<file path="config.mk">
export PLATFORM = ihp-sg13g2
export DESIGN_NAME = gf2_poly_reducer
export DESIGN_NICKNAME = d
export VERILOG_FILES = /design/src/rtl/gf2_reduce_pkg.sv /design/src/rtl/gf2_reduce_digit.sv /design/src/rtl/gf2_poly_reducer.sv
export SDC_FILE = /design/constraint.sdc
export NUM_CORES = 1
export LEC_CHECK = 0
export BUFFER_PORTS_ARGS = -buffer_cell sg13g2_buf_2
export CAP_MARGIN = 10
export CORE_UTILIZATION = 30
export CTS_BUF_LIST = sg13g2_buf_4 sg13g2_buf_8
export DETAILED_ROUTE_END_ITERATION = 10
export PLACE_DENSITY_LB_ADDON = 0.1
export SLEW_MARGIN = 20
export SYNTH_ARGS = -nofsm -noshare
export SYNTH_HDL_FRONTEND = slang
export SYNTH_SLANG_ARGS = --single-unit
</file>
<file path="constraint.sdc">
create_clock -name clk -period 3.4 [get_ports clk]
set_clock_uncertainty 0.15 [all_clocks]
set_input_delay 0.17 -clock clk [delete_from_list [all_inputs] [get_ports clk]]
set_output_delay 0.17 -clock clk [all_outputs]
set_load 0.03 [all_outputs]
</file>
<file path="src/rtl/gf2_reduce_pkg.sv">
// Shared definitions for the GF(2)[x] modular reducer.
//   - Default widths and reduction polynomial for the reducer that sits after the 32x41
//     carry-less multiplier.
//   - num_iter(): number of REDUCE cycles needed to clear every product bit at or above M.
//   - state_t: reducer controller states.
package gf2_reduce_pkg;

  localparam int              IN_W_DEF  = 73;
  localparam int              M_DEF     = 41;
  localparam logic [M_DEF-1:0] POLY_DEF = 41'h000_0000_0009;  // x^41 + x^3 + 1, x^41 implicit
  localparam int              DIGIT_DEF = 4;

  typedef enum logic [1:0] {
    ST_IDLE   = 2'd0,
    ST_REDUCE = 2'd1,
    ST_DONE   = 2'd2
  } state_t;

  function automatic int num_iter(input int in_w, input int m, input int digit);
    return (in_w - m + digit - 1) / digit;
  endfunction

endpackage

</file>
<file path="src/rtl/gf2_reduce_digit.sv">
// One digit of the reduction.
// Clears up to DIGIT bits of acc_in, walking from bit 'top' downwards. Each set bit k >= M is
// folded back using x^k = x^(k-M) * POLY (mod x^M + POLY). Bits below M are left alone.
// Ports:
//   acc_in   in   IN_W   partially reduced accumulator
//   top      in   TOP_W  highest bit index handled this cycle
//   acc_out  out  IN_W   accumulator after this digit
module gf2_reduce_digit
  import gf2_reduce_pkg::*;
#(
  parameter int             IN_W  = IN_W_DEF,
  parameter int             M     = M_DEF,
  parameter logic [M-1:0]   POLY  = POLY_DEF,
  parameter int             DIGIT = DIGIT_DEF,
  parameter int             TOP_W = $clog2(IN_W)
) (
  input  logic [IN_W-1:0]  acc_in,
  input  logic [TOP_W-1:0] top,
  output logic [IN_W-1:0]  acc_out
);

  localparam logic [IN_W-1:0] POLY_EXT = {{(IN_W-M){1'b0}}, POLY};
  localparam logic [IN_W-1:0] ONE      = IN_W'(1);

  logic [IN_W-1:0] acc_v;
  int              k;

  // Bits are processed MSB first so a fold landing inside the same digit is seen by the
  // following lower bits in the same cycle.
  always_comb begin
    acc_v = acc_in;
    k     = 0;
    for (int j = 0; j < DIGIT; j++) begin
      k = int'(top) - j;
      if (k >= M && ((acc_v & (ONE << k)) != '0)) begin
        acc_v = acc_v ^ (ONE << k) ^ (POLY_EXT << (k - M));
      end
    end
    acc_out = acc_v;
  end

endmodule

</file>
<file path="src/rtl/gf2_poly_reducer.sv">
// Digit-serial reducer: in_data mod (x^M + POLY) over GF(2), one operation in flight,
// fixed latency of NUM_ITER cycles from the accepting edge to out_valid.
// Ports:
//   clk        in   1     rising-edge clock
//   rst        in   1     asynchronous reset, active low
//   in_valid   in   1     in_data valid
//   in_ready   out  1     reducer idle and able to accept
//   in_data    in   IN_W  carry-less product
//   out_valid  out  1     out_data holds a result
//   out_ready  in   1     consumer takes out_data
//   out_data   out  M     reduced field element
//   busy       out  1     reducing or holding a result
//
// state     | meaning
// ST_IDLE   | waiting for a product, in_ready high
// ST_REDUCE | clearing DIGIT bits per cycle, NUM_ITER cycles
// ST_DONE   | result presented until out_valid && out_ready
module gf2_poly_reducer
  import gf2_reduce_pkg::*;
#(
  parameter int           IN_W  = IN_W_DEF,
  parameter int           M     = M_DEF,
  parameter logic [M-1:0] POLY  = POLY_DEF,
  parameter int           DIGIT = DIGIT_DEF
) (
  input  logic            clk,
  input  logic            rst,
  input  logic            in_valid,
  output logic            in_ready,
  input  logic [IN_W-1:0] in_data,
  output logic            out_valid,
  input  logic            out_ready,
  output logic [M-1:0]    out_data,
  output logic            busy
);

  localparam int NUM_ITER = num_iter(IN_W, M, DIGIT);
  localparam int ITER_W   = $clog2(NUM_ITER + 1);
  localparam int TOP_W    = $clog2(IN_W);

  if (DIGIT < 1 || DIGIT > IN_W - M) begin : g_bad_digit
    $error("gf2_poly_reducer: DIGIT must be in 1..IN_W-M");
  end
  if (POLY[0] != 1'b1) begin : g_bad_poly
    $error("gf2_poly_reducer: POLY must have a constant term");
  end

  state_t            state_q, state_d;
  logic [IN_W-1:0]   acc_q, acc_d, acc_red;
  logic [ITER_W-1:0] iter_q, iter_d;
  logic [TOP_W-1:0]  top_idx;

  assign top_idx = TOP_W'(IN_W - 1 - int'(iter_q) * DIGIT);

  gf2_reduce_digit #(
    .IN_W  (IN_W),
    .M     (M),
    .POLY  (POLY),
    .DIGIT (DIGIT),
    .TOP_W (TOP_W)
  ) u_digit (
    .acc_in  (acc_q),
    .top     (top_idx),
    .acc_out (acc_red)
  );

  always_comb begin
    state_d = state_q;
    acc_d   = acc_q;
    iter_d  = iter_q;
    case (state_q)
      ST_IDLE: begin
        if (in_valid) begin
          acc_d   = in_data;
          iter_d  = '0;
          state_d = ST_REDUCE;
        end
      end
      ST_REDUCE: begin
        acc_d  = acc_red;
        iter_d = iter_q + ITER_W'(1);
        if (iter_q == ITER_W'(NUM_ITER - 1)) begin
          state_d = ST_DONE;
        end
      end
      ST_DONE: begin
        if (out_ready) begin
          state_d = ST_IDLE;
        end
      end
      default: state_d = ST_IDLE;
    endcase
  end

  always_ff @(posedge clk or negedge rst) begin
    if (!rst) begin
      state_q <= ST_IDLE;
      acc_q   <= '0;
      iter_q  <= '0;
    end else begin
      state_q <= state_d;
      acc_q   <= acc_d;
      iter_q  <= iter_d;
    end
  end

  // in_ready is gated by rst so it reads low for the whole reset interval.
  assign in_ready  = (state_q == ST_IDLE) && rst;
  assign out_valid = (state_q == ST_DONE);
  assign out_data  = out_valid ? acc_q[M-1:0] : '0;
  assign busy      = (state_q != ST_IDLE);

endmodule

</file>
<file path="ihp-sg13g2_excerpts/config.mk">
# Some lines of ihp-sg13g2/config.mk
# A value set with ?= is a default, which the design's own settings replace.
export DONT_USE_CELLS += \
sg13g2_lgcp_1 \
sg13g2_sighold \
sg13g2_slgcp_1 \
sg13g2_dfrbp_2
export MIN_ROUTING_LAYER    ?= Metal2
export MAX_ROUTING_LAYER    ?= Metal5
</file>
<file path="ihp-sg13g2_excerpts/tech.lef">
# Some lines of ihp-sg13g2/lef/sg13g2_tech.lef
LAYER Metal2
  TYPE ROUTING ;
  DIRECTION VERTICAL ;
  PITCH 0.48 ;
  WIDTH 0.20 ;
END Metal2
LAYER Metal3
  TYPE ROUTING ;
  DIRECTION HORIZONTAL ;
  PITCH 0.42 ;
  WIDTH 0.20 ;
END Metal3
LAYER Metal4
  TYPE ROUTING ;
  DIRECTION VERTICAL ;
  PITCH 0.48 ;
  WIDTH 0.20 ;
END Metal4
LAYER Metal5
  TYPE ROUTING ;
  DIRECTION HORIZONTAL ;
  PITCH 0.42 ;
  WIDTH 0.20 ;
END Metal5
# Some lines of ihp-sg13g2/lef/sg13g2_stdcell.lef
SITE CoreSite
  CLASS CORE ;
  SIZE 0.48 BY 3.78 ;
END CoreSite
</file>
<file path="ihp-sg13g2_excerpts/setRC.tcl">
# Some lines of ihp-sg13g2/setRC.tcl
# kohm/um and pF/um, for estimates until the routed wires are extracted.
set_layer_rc -layer Metal2 -resistance 2.53519E-03 -capacitance 1.69121E-04
set_layer_rc -layer Metal3 -resistance 1.54329E-03 -capacitance 1.82832E-04
set_layer_rc -layer Metal4 -resistance 6.31424E-04 -capacitance 1.66454E-04
set_layer_rc -layer Metal5 -resistance 6.84051E-04 -capacitance 8.57431E-05
set_wire_rc -signal -resistance 2.07259E-03 -capacitance 1.73072E-04
set_wire_rc -clock -resistance 2.48603E-03 -capacitance 1.44812E-04
</file>
<file path="ihp-sg13g2_excerpts/cells.lib">
/* An excerpt, not the whole library; the values are those that the flow read. Cells: for some kinds
   of gate, the type with the most total area after synthesis of the first run. Some cells of the
   worst setup path after synthesis of the first run are included. Some of that path's arcs have
   their delay table, in full. Further tables are examples, with their first few index points only.
   Everything else is left out. */
/* ihp-sg13g2/lib/sg13g2_stdcell_typ_1p20V_25C.lib */
library (sg13g2_stdcell_typ_1p20V_25C) {
  delay_model : table_lookup;
  capacitive_load_unit (1,pf);
  leakage_power_unit : "1pW";
  time_unit : "1ns";
  voltage_unit : "1V";
  nom_temperature : 25;
  nom_voltage : 1.2;
  operating_conditions (sg13g2_stdcell_typ_1p20V_25C) {
    process : 1;
    temperature : 25;
    voltage : 1.2;
  }
  lu_table_template (TIMING_DELAY_7x7ds1) {
    variable_1 : input_net_transition;
    variable_2 : total_output_net_capacitance;
  }
  power_lut_template (passive_POWER_7x1ds1) {
    variable_1 : input_transition_time;
  }
  cell (sg13g2_a22oi_1) {
    area : 10.8486;
    cell_leakage_power : 138.865;
    pin (Y) {
      direction : "output";
      function : "!((A1*A2)+(B1*B2))";
    }
    pin (A1) {
      direction : "input";
      capacitance : 0.00310361;
    }
    pin (A2) {
      direction : "input";
      capacitance : 0.00309569;
    }
    pin (B1) {
      direction : "input";
      capacitance : 0.00303787;
    }
    pin (B2) {
      direction : "input";
      capacitance : 0.00301539;
    }
  }
  cell (sg13g2_and2_1) {
    area : 9.072;
    cell_leakage_power : 137.61;
    pin (X) {
      direction : "output";
      function : "(A*B)";
    }
    pin (A) {
      direction : "input";
      capacitance : 0.00254256;
    }
    pin (B) {
      direction : "input";
      capacitance : 0.00253612;
    }
  }
  cell (sg13g2_and4_1) {
    area : 14.5152;
    pin (X) {
      direction : "output";
      function : "(A*B*C*D)";
      timing () {
        related_pin : "B";
        timing_sense : positive_unate;
        timing_type : combinational;
        cell_rise (TIMING_DELAY_7x7ds1) {
          index_1 ("0.0186, 0.0966, 0.174, 0.3294, 0.6408, 1.263, 2.5074");
          index_2 ("0.001, 0.0234, 0.039, 0.0648, 0.108, 0.18, 0.3");
          values ( \
            "0.127583, 0.210797, 0.255763, 0.328406, 0.44857, 0.647727, 0.979931", \
            "0.157046, 0.240545, 0.285983, 0.35858, 0.478557, 0.678141, 1.0117", \
            "0.18056, 0.26552, 0.311143, 0.383898, 0.504006, 0.703886, 1.036", \
            "0.217087, 0.304998, 0.350972, 0.42413, 0.544678, 0.744496, 1.07682", \
            "0.270831, 0.3647, 0.411112, 0.48413, 0.604255, 0.804193, 1.13718", \
            "0.345623, 0.453648, 0.501508, 0.574126, 0.69408, 0.894551, 1.22651", \
            "0.453219, 0.583462, 0.636456, 0.712449, 0.833553, 1.03429, 1.36555" \
          );
        }
      }
    }
    pin (A) {
      direction : "input";
      capacitance : 0.00236977;
    }
    pin (B) {
      direction : "input";
      capacitance : 0.00249579;
    }
    pin (C) {
      direction : "input";
      capacitance : 0.00249119;
    }
    pin (D) {
      direction : "input";
      capacitance : 0.00249915;
    }
  }
  cell (sg13g2_buf_16) {
    area : 45.36;
    pin (X) {
      direction : "output";
      function : "A";
      timing () {
        related_pin : "A";
        timing_sense : positive_unate;
        timing_type : combinational;
        cell_rise (TIMING_DELAY_7x7ds1) {
          index_1 ("0.0186, 0.0966, 0.174, 0.3294, 0.6408, 1.263, 2.5074");
          index_2 ("0.001, 0.3744, 0.624, 1.0368, 1.728, 2.88, 4.8");
          values ( \
            "0.0559696, 0.129942, 0.174003, 0.246122, 0.366899, 0.567565, 0.901839", \
            "0.09361, 0.168776, 0.212744, 0.284899, 0.405533, 0.606663, 0.940961", \
            "0.118026, 0.195208, 0.238981, 0.311206, 0.431669, 0.632459, 0.966917", \
            "0.153532, 0.234971, 0.278392, 0.350112, 0.470125, 0.670778, 1.00496", \
            "0.20233, 0.294003, 0.336776, 0.408536, 0.527923, 0.72739, 1.06152", \
            "0.267844, 0.375442, 0.419163, 0.490642, 0.60992, 0.808407, 1.14129", \
            "0.357741, 0.487835, 0.534002, 0.609052, 0.728364, 0.926306, 1.25873" \
          );
        }
      }
    }
    pin (A) {
      direction : "input";
      capacitance : 0.0170499;
    }
  }
  cell (sg13g2_dfrbpq_1) {
    area : 48.9888;
    cell_leakage_power : 510.516;
    pin (Q) {
      direction : "output";
      function : "IQ";
    }
    pin (CLK) {
      direction : "input";
      capacitance : 0.00276968;
      internal_power () {
        rise_power (passive_POWER_7x1ds1) {
          index_1 ("0.0186, 0.0966");
          values ( \
            "0.0110468, 0.0106605" \
          );
        }
      }
    }
    pin (D) {
      direction : "input";
      capacitance : 0.00141962;
    }
    pin (RESET_B) {
      direction : "input";
      capacitance : 0.00508666;
    }
    ff (IQ,IQN) {
      clear : "RESET_B'";
      clocked_on : "CLK";
      next_state : "D";
    }
  }
  cell (sg13g2_nand3b_1) {
    area : 12.7008;
    cell_leakage_power : 134.524;
    pin (Y) {
      direction : "output";
      function : "!(!A_N*B*C)";
    }
    pin (A_N) {
      direction : "input";
      capacitance : 0.00222256;
    }
    pin (B) {
      direction : "input";
      capacitance : 0.00297309;
    }
    pin (C) {
      direction : "input";
      capacitance : 0.00298984;
    }
  }
  cell (sg13g2_o21ai_1) {
    area : 9.072;
    cell_leakage_power : 126.64;
    pin (Y) {
      direction : "output";
      function : "!((A1+A2)*B1)";
    }
    pin (A1) {
      direction : "input";
      capacitance : 0.00337155;
    }
    pin (A2) {
      direction : "input";
      capacitance : 0.0033406;
    }
    pin (B1) {
      direction : "input";
      capacitance : 0.00320963;
    }
  }
}
</file>
[Use of the excerpt's cells after synthesis of the first run]
Cells by type
  dfrbpq_1: number 79, total area 3870.1 µm²
  o21ai_1: number 100, total area 907.2 µm²
  a22oi_1: number 58, total area 629.2 µm²
  and2_1: number 51, total area 462.7 µm²
  nand3b_1: number 25, total area 317.5 µm²
  and4_1: number 6, total area 87.1 µm²
  buf_16: number 1, total area 45.4 µm²
  other types (27): number 302, total area 2912.1 µm²
  all cells: number 622, total area 9231.3 µm²

[Worst setup path after synthesis of the first run, arc by arc]
No wires, ideal clock.
Launch
  path type: register to register
  launch clock arrival: 0.0000 ns
Arcs
  dfrbpq_1: timing arc CLK -> Q, transitions rise -> rise, input slew 0.0000 ns, load capacitance 0.0173 pF, cell delay 0.1948 ns
  buf_16: timing arc A -> X, transitions rise -> rise, input slew 0.0798 ns, load capacitance 0.0270 pF, cell delay 0.0907 ns
  and2_2: timing arc B -> X, transitions rise -> rise, input slew 0.0236 ns, load capacitance 0.0087 pF, cell delay 0.1016 ns
  buf_8: timing arc A -> X, transitions rise -> rise, input slew 0.0378 ns, load capacitance 0.0238 pF, cell delay 0.0741 ns
  a22oi_1: timing arc B2 -> Y, transitions rise -> fall, input slew 0.0262 ns, load capacitance 0.0032 pF, cell delay 0.0462 ns
  o21ai_1: timing arc A2 -> Y, transitions fall -> rise, input slew 0.0507 ns, load capacitance 0.0172 pF, cell delay 0.1869 ns
  buf_8: timing arc A -> X, transitions rise -> rise, input slew 0.2042 ns, load capacitance 0.0312 pF, cell delay 0.1376 ns
  or3_2: timing arc C -> X, transitions rise -> rise, input slew 0.0373 ns, load capacitance 0.0055 pF, cell delay 0.0831 ns
  and4_1: timing arc B -> X, transitions rise -> rise, input slew 0.0292 ns, load capacitance 0.0058 pF, cell delay 0.1492 ns
  nor3_2: timing arc B -> Y, transitions rise -> fall, input slew 0.0508 ns, load capacitance 0.0014 pF, cell delay 0.0377 ns
End of the path
  arrival time: 1.1021 ns
  required time: 3.1287 ns
  setup slack: 2.0266 ns

==> summary.md, run 1 <==
| Metric | Value |
|---|---|
| Syn avg cell area | 14.8 µm² |
| Clock period minus worst slack | 1910 ps |
| Post-synthesis register bit count | 79 |
| Status | finished, violations left |
| Final Power | 4210 µW |
| Leakage | 1.24 µW |
| CTS tree | done |
| Sequential area share after synthesis | 41.9% |
| Htree depth | 4 |
| ANT nets after route | 0 |
| Multiplexer share of the synthesized area | 2.95% |
| GRT overflow | 0 |
| Post-route cell area | 11,400 µm² |
| Metal3 wire len | 12,400 µm |
| Metal4 WL post-DR | 397 µm |
| RSZ-0062 raised after global routing | no |
| Setup Total Neg Slack | 0 ps |
| Post-route insts no fill | 825 |
| Buf/Inv on CP | 4 |
| Crit-path slowest cell | nor2_1 |
| Top cell type's share of synthesized area | 41.9% |
| Vias | 5,286 |
| Initial antenna violation count | 0 |
| Max-slew violations | 0 |
| XOR/XNOR Fraction of Synth Area | 0.314% |
| Simple-gate share of the synthesized area | 22.9% |
| Worst Reg-to-Reg Cells | 9 |
| Core ar. | 30,400 µm² |
| Failing checks | fanout limit |
| First-pass GRT wire length | 40,300 µm |
| Post-Syn Area | 9230 µm² |
| Gate Count Post-Synth | 622 |
| YS warnings | 1 |
| Filler Cell Count | 2,014 |
| Tapcell count | 0 |
| Row count | 46 |
| Final WL | 26,400 µm |
| Layout Utilization | 37.7% |
| Multi-input logic area | 4650 µm² |
| CTS sink count | 79 |
| Tot GR Track Use | 8.01% |
| Post-CTS resize count | 0 |
| WHS Path Cells | 3 |
| Post-DP Area | 10,200 µm² |
| Synth-to-Final Area Change | 23.9% |
| Via density | 6.41 |
| N_diodes | 0 |
| Largest family of logic cells by synthesized area | compound AO/OA/AOI/OAI gates |
| DRC | 0 |
| Pwr per Cell Area | 368 nW/µm² |
| Placed cells | 758 |
| CP dominant cell by count | buf_1 |
| Most used DFF post-synth | dfrbpq_1 |
| Hold Violations, Final | 0 |
| IO Port Bufs | 120 |
| Clk root buf | buf_8 |
| Worst-path cell chain | inv_1, nor2_1, buf_1, buf_1, and2_1, buf_2 |
| Synth cell types | 34 |
| WS Path Type | reg -> out |
| Dpl hpwl | 20,800 µm |
| Synth area leader | dfrbpq_1 |
| CP Data Required Time | 3080 ps |
| Vias in the first global route | 5,643 |
| Io pins | 121 |
| Metal2 wire length | 13,600 µm |
| RD Place Congestion | 0.524 |
| Hold Crit Class | in -> reg |
| Synth area leaders | dfrbpq_1, o21ai_1, a22oi_1 |
| Worst Max-Slew Pin Slew | 376 ps |
| Nets@finish | 903 |
| Final setup violation count | 0 |
| Startpoint Class | flip-flop |
| Final Cycle Share | 56.3% |
| Worst Path Max Fanout | 8 |
| Die Y-Extent | 210 µm |
| Arrival time worst endpoint | 1590 ps |
| CTS Buffer Depth | 2 |
| Initial core utilization | 30.4% |
| Worst-path clk slew | 30 ps |
| Drt first pass iters | 4 |
| Fmax | 522 MHz |
| Max-fanout violation count | 1 |
| Top Family by Delay on Critical Path | buffers and inverters |
| Worst slew margin | 85.0% |
| Skew-Pair Late Insertion Delay | 240 ps |
| Cts bufs inserted | 17 |
| Largest net degree at the start of global routing | 17 |
| Max cap viols | 0 |
| Width of the die | 210 µm |
| Worst VDD drop | 7850 µV |
| Worst path max stage delay | 280 ps |
| Crit end category | primary output |
| Area taken by flip-flops and latches | 3870 µm² |
| DR WL/cell | 32.0 µm |
| Layout cell share with drive strength beyond 1 | 18.5% |
| Total die area | 44,300 µm² |
| Compound-Gate Fraction of Synth Area | 24.1% |
| Mapped Nets | 699 |
| Starting DRT DRC Count | 205 |
| Critical path depth in cells | 6 |
[layer usage]
metal   track usage, %  share of wire (%)  vias to the layer above
Metal1               -                  -                     2697
Metal2            19.1                 51                     2510
Metal3            13.5                 47                       79
Metal4               0                1.5                        0
Metal5               0                  0                        -
[per-stage QoR]
stage          worst slack [ps]  hold slack [ps]
2_1_floorplan              2030              117
5_1_grt                    1340             7.82
3_5_place_dp               1550              138
6_report                   1490             18.0
4_1_cts                    1430             1.14
3_3_place_gp               1580              134
[cell type report]
class	instances	share of cell area (%)
Clock buffer	17	3.50
Timing Repair Buffer	246	21.4
Clock inverter	1	0.0476
Multi-Input combinational cell	469	40.6
Inverter	13	0.634
Sequential cell	79	33.8
[cells in the mapped netlist (2+ instances only)]
cell	count
buf_2	17
and2_1	51
nor2_1	31
a22oi_1	58
buf_1	31
nor3_2	5
dfrbpq_1	79
inv_1	12
nand4_1	7
and4_1	6
buf_8	5
nor3_1	11
buf_4	7
mux2_1	15
nand3_1	17
or3_2	4
nand3b_1	25
xnor2_1	2
or3_1	2
nand2b_1	10
a221oi_1	2
a21oi_1	60
nand2_1	40
nor2_2	2
o21ai_1	100
nor2b_1	8
a21o_1	8
[logic make-up after synthesis]
group           Yosys count
compound gates          229
simple gates            223
flops                    79
buf+inv                  74
mux                      15
xor+xnor                  2
[layout by cell type, fill, tap and decap left out, types with 25 or more instances in the layout]
| cell | synthesis | routed |
|---|---|---|
| buf_2 | 17 | 120 |
| o21ai_1 | 100 | 100 |
| dfrbpq_1 | 79 | 79 |
| buf_1 | 31 | 77 |
| a21oi_1 | 60 | 60 |
| a22oi_1 | 58 | 58 |
| and2_1 | 51 | 51 |
| dlygate4sd3_1 | 0 | 49 |
| nand2_1 | 40 | 40 |
| nor2_1 | 31 | 31 |
| nand3b_1 | 25 | 25 |
[flip-flops by register name, summed over array words and instances, names as in the netlist]
name,count
acc_q,73
iter_q,4
state_q,2
[report_power, final]
| part | internal, µW | switching [µW] |
|---|---|---|
| Clock | 365 | 258 |
| Combinational | 626 | 885 |
| Sequential | 1810 | 261 |
| Total | 2800 | 1400 |
[worst register-to-register path, stage delays in order, from the launching register on]
cell and delay [ps]:
dfrbpq_1 230, buf_1 160, buf_1 170, nor2_2 110, a22oi_1 80, o21ai_1 290
buf_1 250, or3_1 130, and4_1 160, nor3_2 40
[path summary, 6_finish.rpt]
kind / from / to / slack (ps)
max reg2reg: iter_q[0]$_DFFE_PN0P_ / acc_q[11]$_DFFE_PN0P_ / 1510
max in group asynchronous: rst / iter_q[3]$_DFFE_PN0P_ / 2250
min: in_data[18] / acc_q[18]$_DFFE_PN0P_ / 20
min reg2reg: acc_q[9]$_DFFE_PN0P_ / acc_q[9]$_DFFE_PN0P_ / 150
min in group asynchronous: rst / acc_q[59]$_DFFE_PN0P_ / 50
max: state_q[1]$_DFFE_PN0P_ / out_data[21] / 1490
[timing repair]
item,CTS,global route
setup buffers,0,0
hold endpoints to repair,49,0
hold buffers,49,0
No activity file was read; power rests on OpenSTA's default activity.
==> run 2: changes to the inputs <==
Clock period 3.4 ns to 1.7 ns, I/O delays scaled along.
==> run 2 against run 1 <==
Against the previous run:
- the flow still finishes with violations (fanout limit)
- via count grew 2.2%
- setup slack lost 1400 ps
- hold slack gained 0.88 ps
- routed wire length grew 0.86%
- first-iteration DRC count grew 64%
- combinational power grew 110%
- total power grew 100%
- global-route usage grew 0.14 points
- non-clock buffer count grew 42
- sequential power grew 100%
- critical path type is now reg -> reg
- critical endpoint is now acc_q[19]$_DFFE_PN0P_
- largest cell class unchanged
- highest routed layer unchanged
==> summary.md, run 2 (synthesis results as in run 1) <==
| Metric | Value |
|---|---|
| First-pass GRT wire length | 40,900 µm (+1.3%) |
| Htree depth | 4 (unchanged) |
| Layout Utilization | 39.5% (+1.8 points) |
| DRC | 0 (unchanged) |
| Worst-path clk slew | 30 ps (about the same) |
| Worst R2R Setup Slack | 130 ps (-1380 ps) |
| Vias | 5,402 (+2.2%) |
| Nets@finish | 945 (+4.7%) |
| Layout cell share with drive strength beyond 1 | 20.2% (+1.6 points) |
| Tapcell count | 0 (unchanged) |
| Max reg flops | 73 (unchanged) |
| IO Port Bufs | 120 (unchanged) |
| RD Place Congestion | 0.519 (-1.1%) |
| Core ar. | 30,400 µm² (unchanged) |
| Startpoint Class | flip-flop |
| Pwr per Cell Area | 714 nW/µm² (+94%) |
| Final setup violation count | 0 (unchanged) |
| Fmax | 639 MHz |
| Cts bufs inserted | 17 (unchanged) |
| CP dominant cell by count | buf_1 |
| Commonest non-fill, non-tap cell in the layout | buf_2 |
| Vias in the first global route | 5,761 (+2.1%) |
| Hold Crit Class | in -> reg |
| Largest regs | acc_q x73, iter_q x4, state_q x2 |
| Failing checks | fanout limit |
| Status | finished, violations left |
| WS Path Type | reg -> reg |
| Width of the die | 210 µm (unchanged) |
| Crit-path slowest cell | dfrbpq_1 |
| Post-CTS setup buffer count | 0 (unchanged) |
| Via density | 6.23 (-2.8%) |
| CTS Buffer Depth | 2 (unchanged) |
| Io pins | 121 (unchanged) |
| Clk root buf | buf_8 |
| Initial core utilization | 30.4% (unchanged) |
| Tot GR Track Use | 8.16% (+0.14 points) |
| Most frequent cells in the layout | buf_2, o21ai_1, dfrbpq_1, buf_1, dlygate4sd3_1 |
| Clock period minus worst slack | 1570 ps |
| Most flops, register | acc_q |
| Max-fanout violation count | 1 (unchanged) |
| Worst Max-Slew Pin Slew | 265 ps (-111 ps) |
| CP Data Required Time | 1660 ps (-1420 ps) |
| Starting DRT DRC Count | 336 (+64%) |
| Dpl hpwl | 20,900 µm (+0.39%) |
| DR WL/cell | 30.7 µm (-4.0%) |
| Worst path max stage delay | 230 ps (-50 ps) |
| Worst-path cell chain | buf_1, nor3_1, nand2_1, nand3_1, buf_1, or3_2, and4_1, nor3_2 |
| Drt first pass iters | 4 (unchanged) |
| Max-slew violations | 0 (unchanged) |
| Synth-to-Final Area Change | 30.0% |
| Initial antenna violation count | 0 (unchanged) |
| GRT overflow | 0 (unchanged) |
| Largest net degree at the start of global routing | 17 (unchanged) |
| Die Y-Extent | 210 µm (unchanged) |
| Top Family by Delay on Critical Path | simple AND/OR/NAND/NOR gates |
| CTS sink count | 79 (unchanged) |
| Filler Cell Count | 1,981 (-1.6%) |
| ANT nets after route | 0 (unchanged) |
| Max cap viols | 0 (unchanged) |
| Arrival time worst endpoint | 1520 ps (-70 ps) |
| Buf/Inv on CP | 2 (-2) |
| Final Cycle Share | 92.1% |
| Worst slew margin | 89.4% (+4.4 points) |
| Skew-Pair Late Insertion Delay | 240 ps (about the same) |
| Row count | 46 (unchanged) |
| RSZ-0062 raised after global routing | no |
| Worst VDD drop | 9550 µV (+22%) |
| Total die area | 44,300 µm² (unchanged) |
| Final WL | 26,600 µm (+0.86%) |
| Worst Path Max Fanout | 8 (unchanged) |
| Hold Violations, Final | 0 (unchanged) |
| N_diodes | 0 (unchanged) |
| CTS tree | done |
| Crit end category | flip-flop |
| Setup Total Neg Slack | 0 ps (unchanged) |
| Leakage | 1.22 µW (-2.0%) |
-- run 2: tightest hold or removal path, stage by stage --
cell and delay (ps):
buf_2 60, mux2_1 100, mux2_1 90
-- run 2: final timing paths --
check / startpoint / endpoint / cells after the start
max reg2reg: iter_q[0]$_DFFE_PN0P_ / acc_q[19]$_DFFE_PN0P_ / 8
min reg2reg: acc_q[9]$_DFFE_PN0P_ / acc_q[9]$_DFFE_PN0P_ / 2
max in group asynchronous: rst / acc_q[33]$_DFFE_PN0P_ / 4
max: iter_q[0]$_DFFE_PN0P_ / acc_q[19]$_DFFE_PN0P_ / 8
min in group asynchronous: rst / acc_q[8]$_DFFE_PN0P_ / 2
min: in_data[7] / acc_q[7]$_DFFE_PN0P_ / 3
-- run 2: cell type report --
type	count	area (µm²)	area share, %
multi-input combinational	469	4650	38.7
clock inverter	1	5.44	0.0454
inverter	13	74.4	0.620
sequential	79	3870	32.2
clock buffer	17	401	3.34
timing repair buffer	288	3000	25.0
-- run 2: repair_timing --
item                                    CTS  global route
cloned                                    0             0
endpoints found under the hold margin    71             0
endpoints found under the setup margin   20             7
resized for setup                         2             1
hold buffers                             69             0
-- run 2: power by group --
part / switching (µW) / internal (µW)
clock network: 529 / 729
logic: 1800 / 1370
registers: 512 / 3630
-- run 2: per-stage QoR --
stage	cells	total power [µW]	area [µm²]	setup WS [ps]	hold slack, ps
final	867	8570	12000	134	18.8
after global routing	867	9140	12000	14.5	10.3
after CTS	867	8600	12000	63.8	0.899
after detailed placement	780	7230	10500	152	133
after global placement	780	7180	10500	141	133
after floorplan	622	6320	9230	327	32.0
-- run 2: layer usage --
| metal | wire length, µm | vias to the layer above | GRT usage [%] |
|---|---|---|---|
| Metal4 | 674 | 0 | 0.180 |
| Metal3 | 12600 | 92 | 13.8 |
| Metal5 | 0 | - | 0 |
| Metal2 | 13400 | 2527 | 19.2 |
| Metal1 | - | 2783 | - |
==> run 3: changes to the inputs <==
Settings changed: CORE_ASPECT_RATIO from default to 0.7.
==> run 3 against run 2 <==
Against the previous run:
- the run still ends with fanout limit unresolved
- via count shrank 1.1%
- non-clock buffer count grew 4
- largest power group unchanged
- routed wire length shrank 0.23%
- combinational power grew 2%
- design area grew 0.79%
- register-to-register slack is essentially flat
- sequential share of layout area shrank 0.24 points
- utilization grew 0.73 points
- flip-flop and latch count is the same
==> summary.md, run 3 (synthesis results as in run 1) <==
| Metric | Value |
|---|---|
| Status | finished, violations left |
| Failing checks | fanout limit |
| Switching Fraction | 32.9% (-0.28 points) |
| Hold Slack | 32.4 ps (+13.6 ps) |
| Final WL | 26,600 µm (-0.23%) |
| Arrival time worst endpoint | 1540 ps (+20 ps) |
| Max cap viols | 0 (unchanged) |
| Layout cell share with drive strength beyond 1 | 20.2% (+0.022 points) |
| Int Power | 5780 µW (+1.1%) |
| Drt first pass iters | 4 (unchanged) |
| Dpl hpwl | 21,300 µm (+1.9%) |
| Starting DRT DRC Count | 274 (-18%) |
| Hold Violations, Final | 0 (unchanged) |
| ANT nets after route | 0 (unchanged) |
| N_diodes | 0 (unchanged) |
| Metal3 wire len | 13,400 µm (+6.6%) |
| Commonest non-fill, non-tap cell in the layout | buf_2 |
| Tot GR Track Use | 7.91% (-0.25 points) |
| Worst Max-Slew Pin Slew | 312 ps (+46.9 ps) |
| Vias in the first global route | 5,813 (+0.90%) |
| Width of the die | 245 µm (+16%) |
| Fmax | 631 MHz (-1.2%) |
| Largest net degree at the start of global routing | 17 (unchanged) |
| Post-route cell area | 12,100 µm² (+0.79%) |
| Clock Power Share | 14.5% (-0.2 points) |
| Worst slew margin | 87.5% (-1.9 points) |
| Worst VDD drop | 10,100 µV (+6.1%) |
| Max reg flops | 73 (unchanged) |
| Row count | 38 (-17%) |
| DRC | 0 (unchanged) |
| Nets@finish | 949 (+0.42%) |
| Max-fanout violation count | 1 (unchanged) |
| Tapcell count | 0 (unchanged) |
| Post-CTS setup buffer count | 0 (unchanged) |
| Final Cycle Share | 93.3% (+1.2 points) |
| Pwr per Cell Area | 713 nW/µm² (-0.11%) |
| CTS sink count | 79 (unchanged) |
| Hold Crit Class | in -> reg |
| First-pass GRT wire length | 40,400 µm (-1.2%) |
| Post-DP Area | 10,500 µm² (+0.45%) |
| Most frequent cells in the layout | buf_2, o21ai_1, buf_1 |
| Clock period minus worst slack | 1590 ps (+19.8 ps) |
| Most flops, register | acc_q |
| Metal4 WL post-DR | 423 µm (-37%) |
| Synth-to-Final Area Change | 31.0% |
| RD Place Congestion | 0.500 (-3.7%) |
| Max layer used | Metal4 |
| WS Path Type | in -> reg |
| CP Data Required Time | 1650 ps (about the same) |
| Die Y-Extent | 182 µm (-14%) |
| RSZ-0062 raised after global routing | no |
| Startpoint Class | input port |
| Setup Total Neg Slack | 0 ps (unchanged) |
| Final setup violation count | 0 (unchanged) |
| Cts bufs inserted | 17 (unchanged) |
| CTS tree | done |
| Vias | 5,343 (-1.1%) |
| Htree depth | 4 (unchanged) |
| Worst Path Max Fanout | 8 (unchanged) |
| Max-slew violations | 0 (unchanged) |
| Via density | 6.13 (-1.5%) |
| Combinational power share | 37.3% (+0.3 points) |
| Worst-path clk slew | 30 ps (about the same) |
| Leakage | 1.19 µW (-1.9%) |
| DR WL/cell | 30.5 µm (-0.69%) |
| Skew-Pair Late Insertion Delay | 230 ps (about the same) |
| Initial core utilization | 30.7% (+0.32 points) |
| Total die area | 44,500 µm² (+0.44%) |
| Initial antenna violation count | 0 (unchanged) |
| Metal2 wire length | 12,700 µm (-4.8%) |
| Largest regs | acc_q x73, iter_q x4, state_q x2 |
| Io pins | 121 (unchanged) |
| IO Port Bufs | 120 (unchanged) |
| Clk root buf | buf_8 |
| GRT overflow | 0 (unchanged) |
| Switching power | 2840 µW (-0.17%) |
| CTS Buffer Depth | 2 (unchanged) |
| Reg power frac | 48.2% (about the same) |
| Core ar. | 30,100 µm² (-1.1%) |
| Crit end category | flip-flop |
run 3: cell count changes in the layout (fill, tap and decap cells not counted):
cell | before | now
buf_8 | 18 | 20
dfrbpq_2 | 0 | 1
buf_4 | 3 | 6
dlygate4sd3_1 | 69 | 71
dfrbpq_1 | 79 | 78
buf_1 | 79 | 80
inv_2 | 2 | 1
inv_1 | 12 | 13
buf_2 | 136 | 132
run 3: timing repair:
item | in CTS | in global routing
endpoints found under the hold margin | 70 | 0
endpoints found under the setup margin | 0 | 22
gates resized for setup | 0 | 7
hold buffers | 71 | 0
run 3: per-stage QoR:
| stage | total power (µW) | std cells | worst slack [ps] | utilization [%] |
|---|---|---|---|---|
| after floorplan | 6320 | 622 | 327 | - |
| after global placement | 7230 | 782 | 141 | 35.0 |
| after detailed placement | 7290 | 782 | 81.3 | 35.0 |
| after CTS | 8660 | 871 | 11.4 | 40.2 |
| after global routing | 9200 | 871 | 5.10 | 40.2 |
| final | 8620 | 871 | 114 | 40.2 |
run 3: path summary, 6_finish.rpt:
kind	start	endpoint	slack (ps)	cells past startpoint
min reg2reg	acc_q[44]$_DFFE_PN0P_	acc_q[44]$_DFFE_PN0P_	150	2
max reg2reg	iter_q[1]$_DFFE_PN0P_	acc_q[23]$_DFFE_PN0P_	120	10
max	in_valid	acc_q[17]$_DFFE_PN0P_	110	7
max in group asynchronous	rst	acc_q[55]$_DFFE_PN0P_	600	4
min	in_data[23]	acc_q[23]$_DFFE_PN0P_	30	5
min in group asynchronous	rst	acc_q[4]$_DFFE_PN0P_	340	2
run 3: power by group through the flow:
| stage | Clock [µW] | Sequential, µW | Combinational [µW] |
|---|---|---|---|
| global route | 1350 | 4250 | 3590 |
| global placement | 0 | 4180 | 3050 |
| detailed placement | 0 | 4190 | 3100 |
| floorplan | 0 | 3930 | 2400 |
| CTS | 1280 | 4170 | 3210 |
| finish | 1250 | 4150 | 3220 |
run 3: final cells by class:
cell class	instances	area (µm²)
fillers	1935	18000
multi-input cells	469	4650
flip-flops and latches	79	3870
repair buffers	292	3100
clock buffers	17	401
inverters	13	72.6
clock inverters	1	5.44
run 3: metal layers:
metal / GRT usage (%) / up-vias
Metal1: - / 2787
Metal2: 16.8 / 2479
Metal3: 14.8 / 77
Metal4: 0.126 / 0
Metal5: 0 / -
run 3: worst max-delay path, stage by stage:
cell	delay [ps]
dlygate4sd3_1	340
buf_2	140
inv_1	200
a21oi_2	250
buf_1	200
buf_1	220
a21oi_1	110
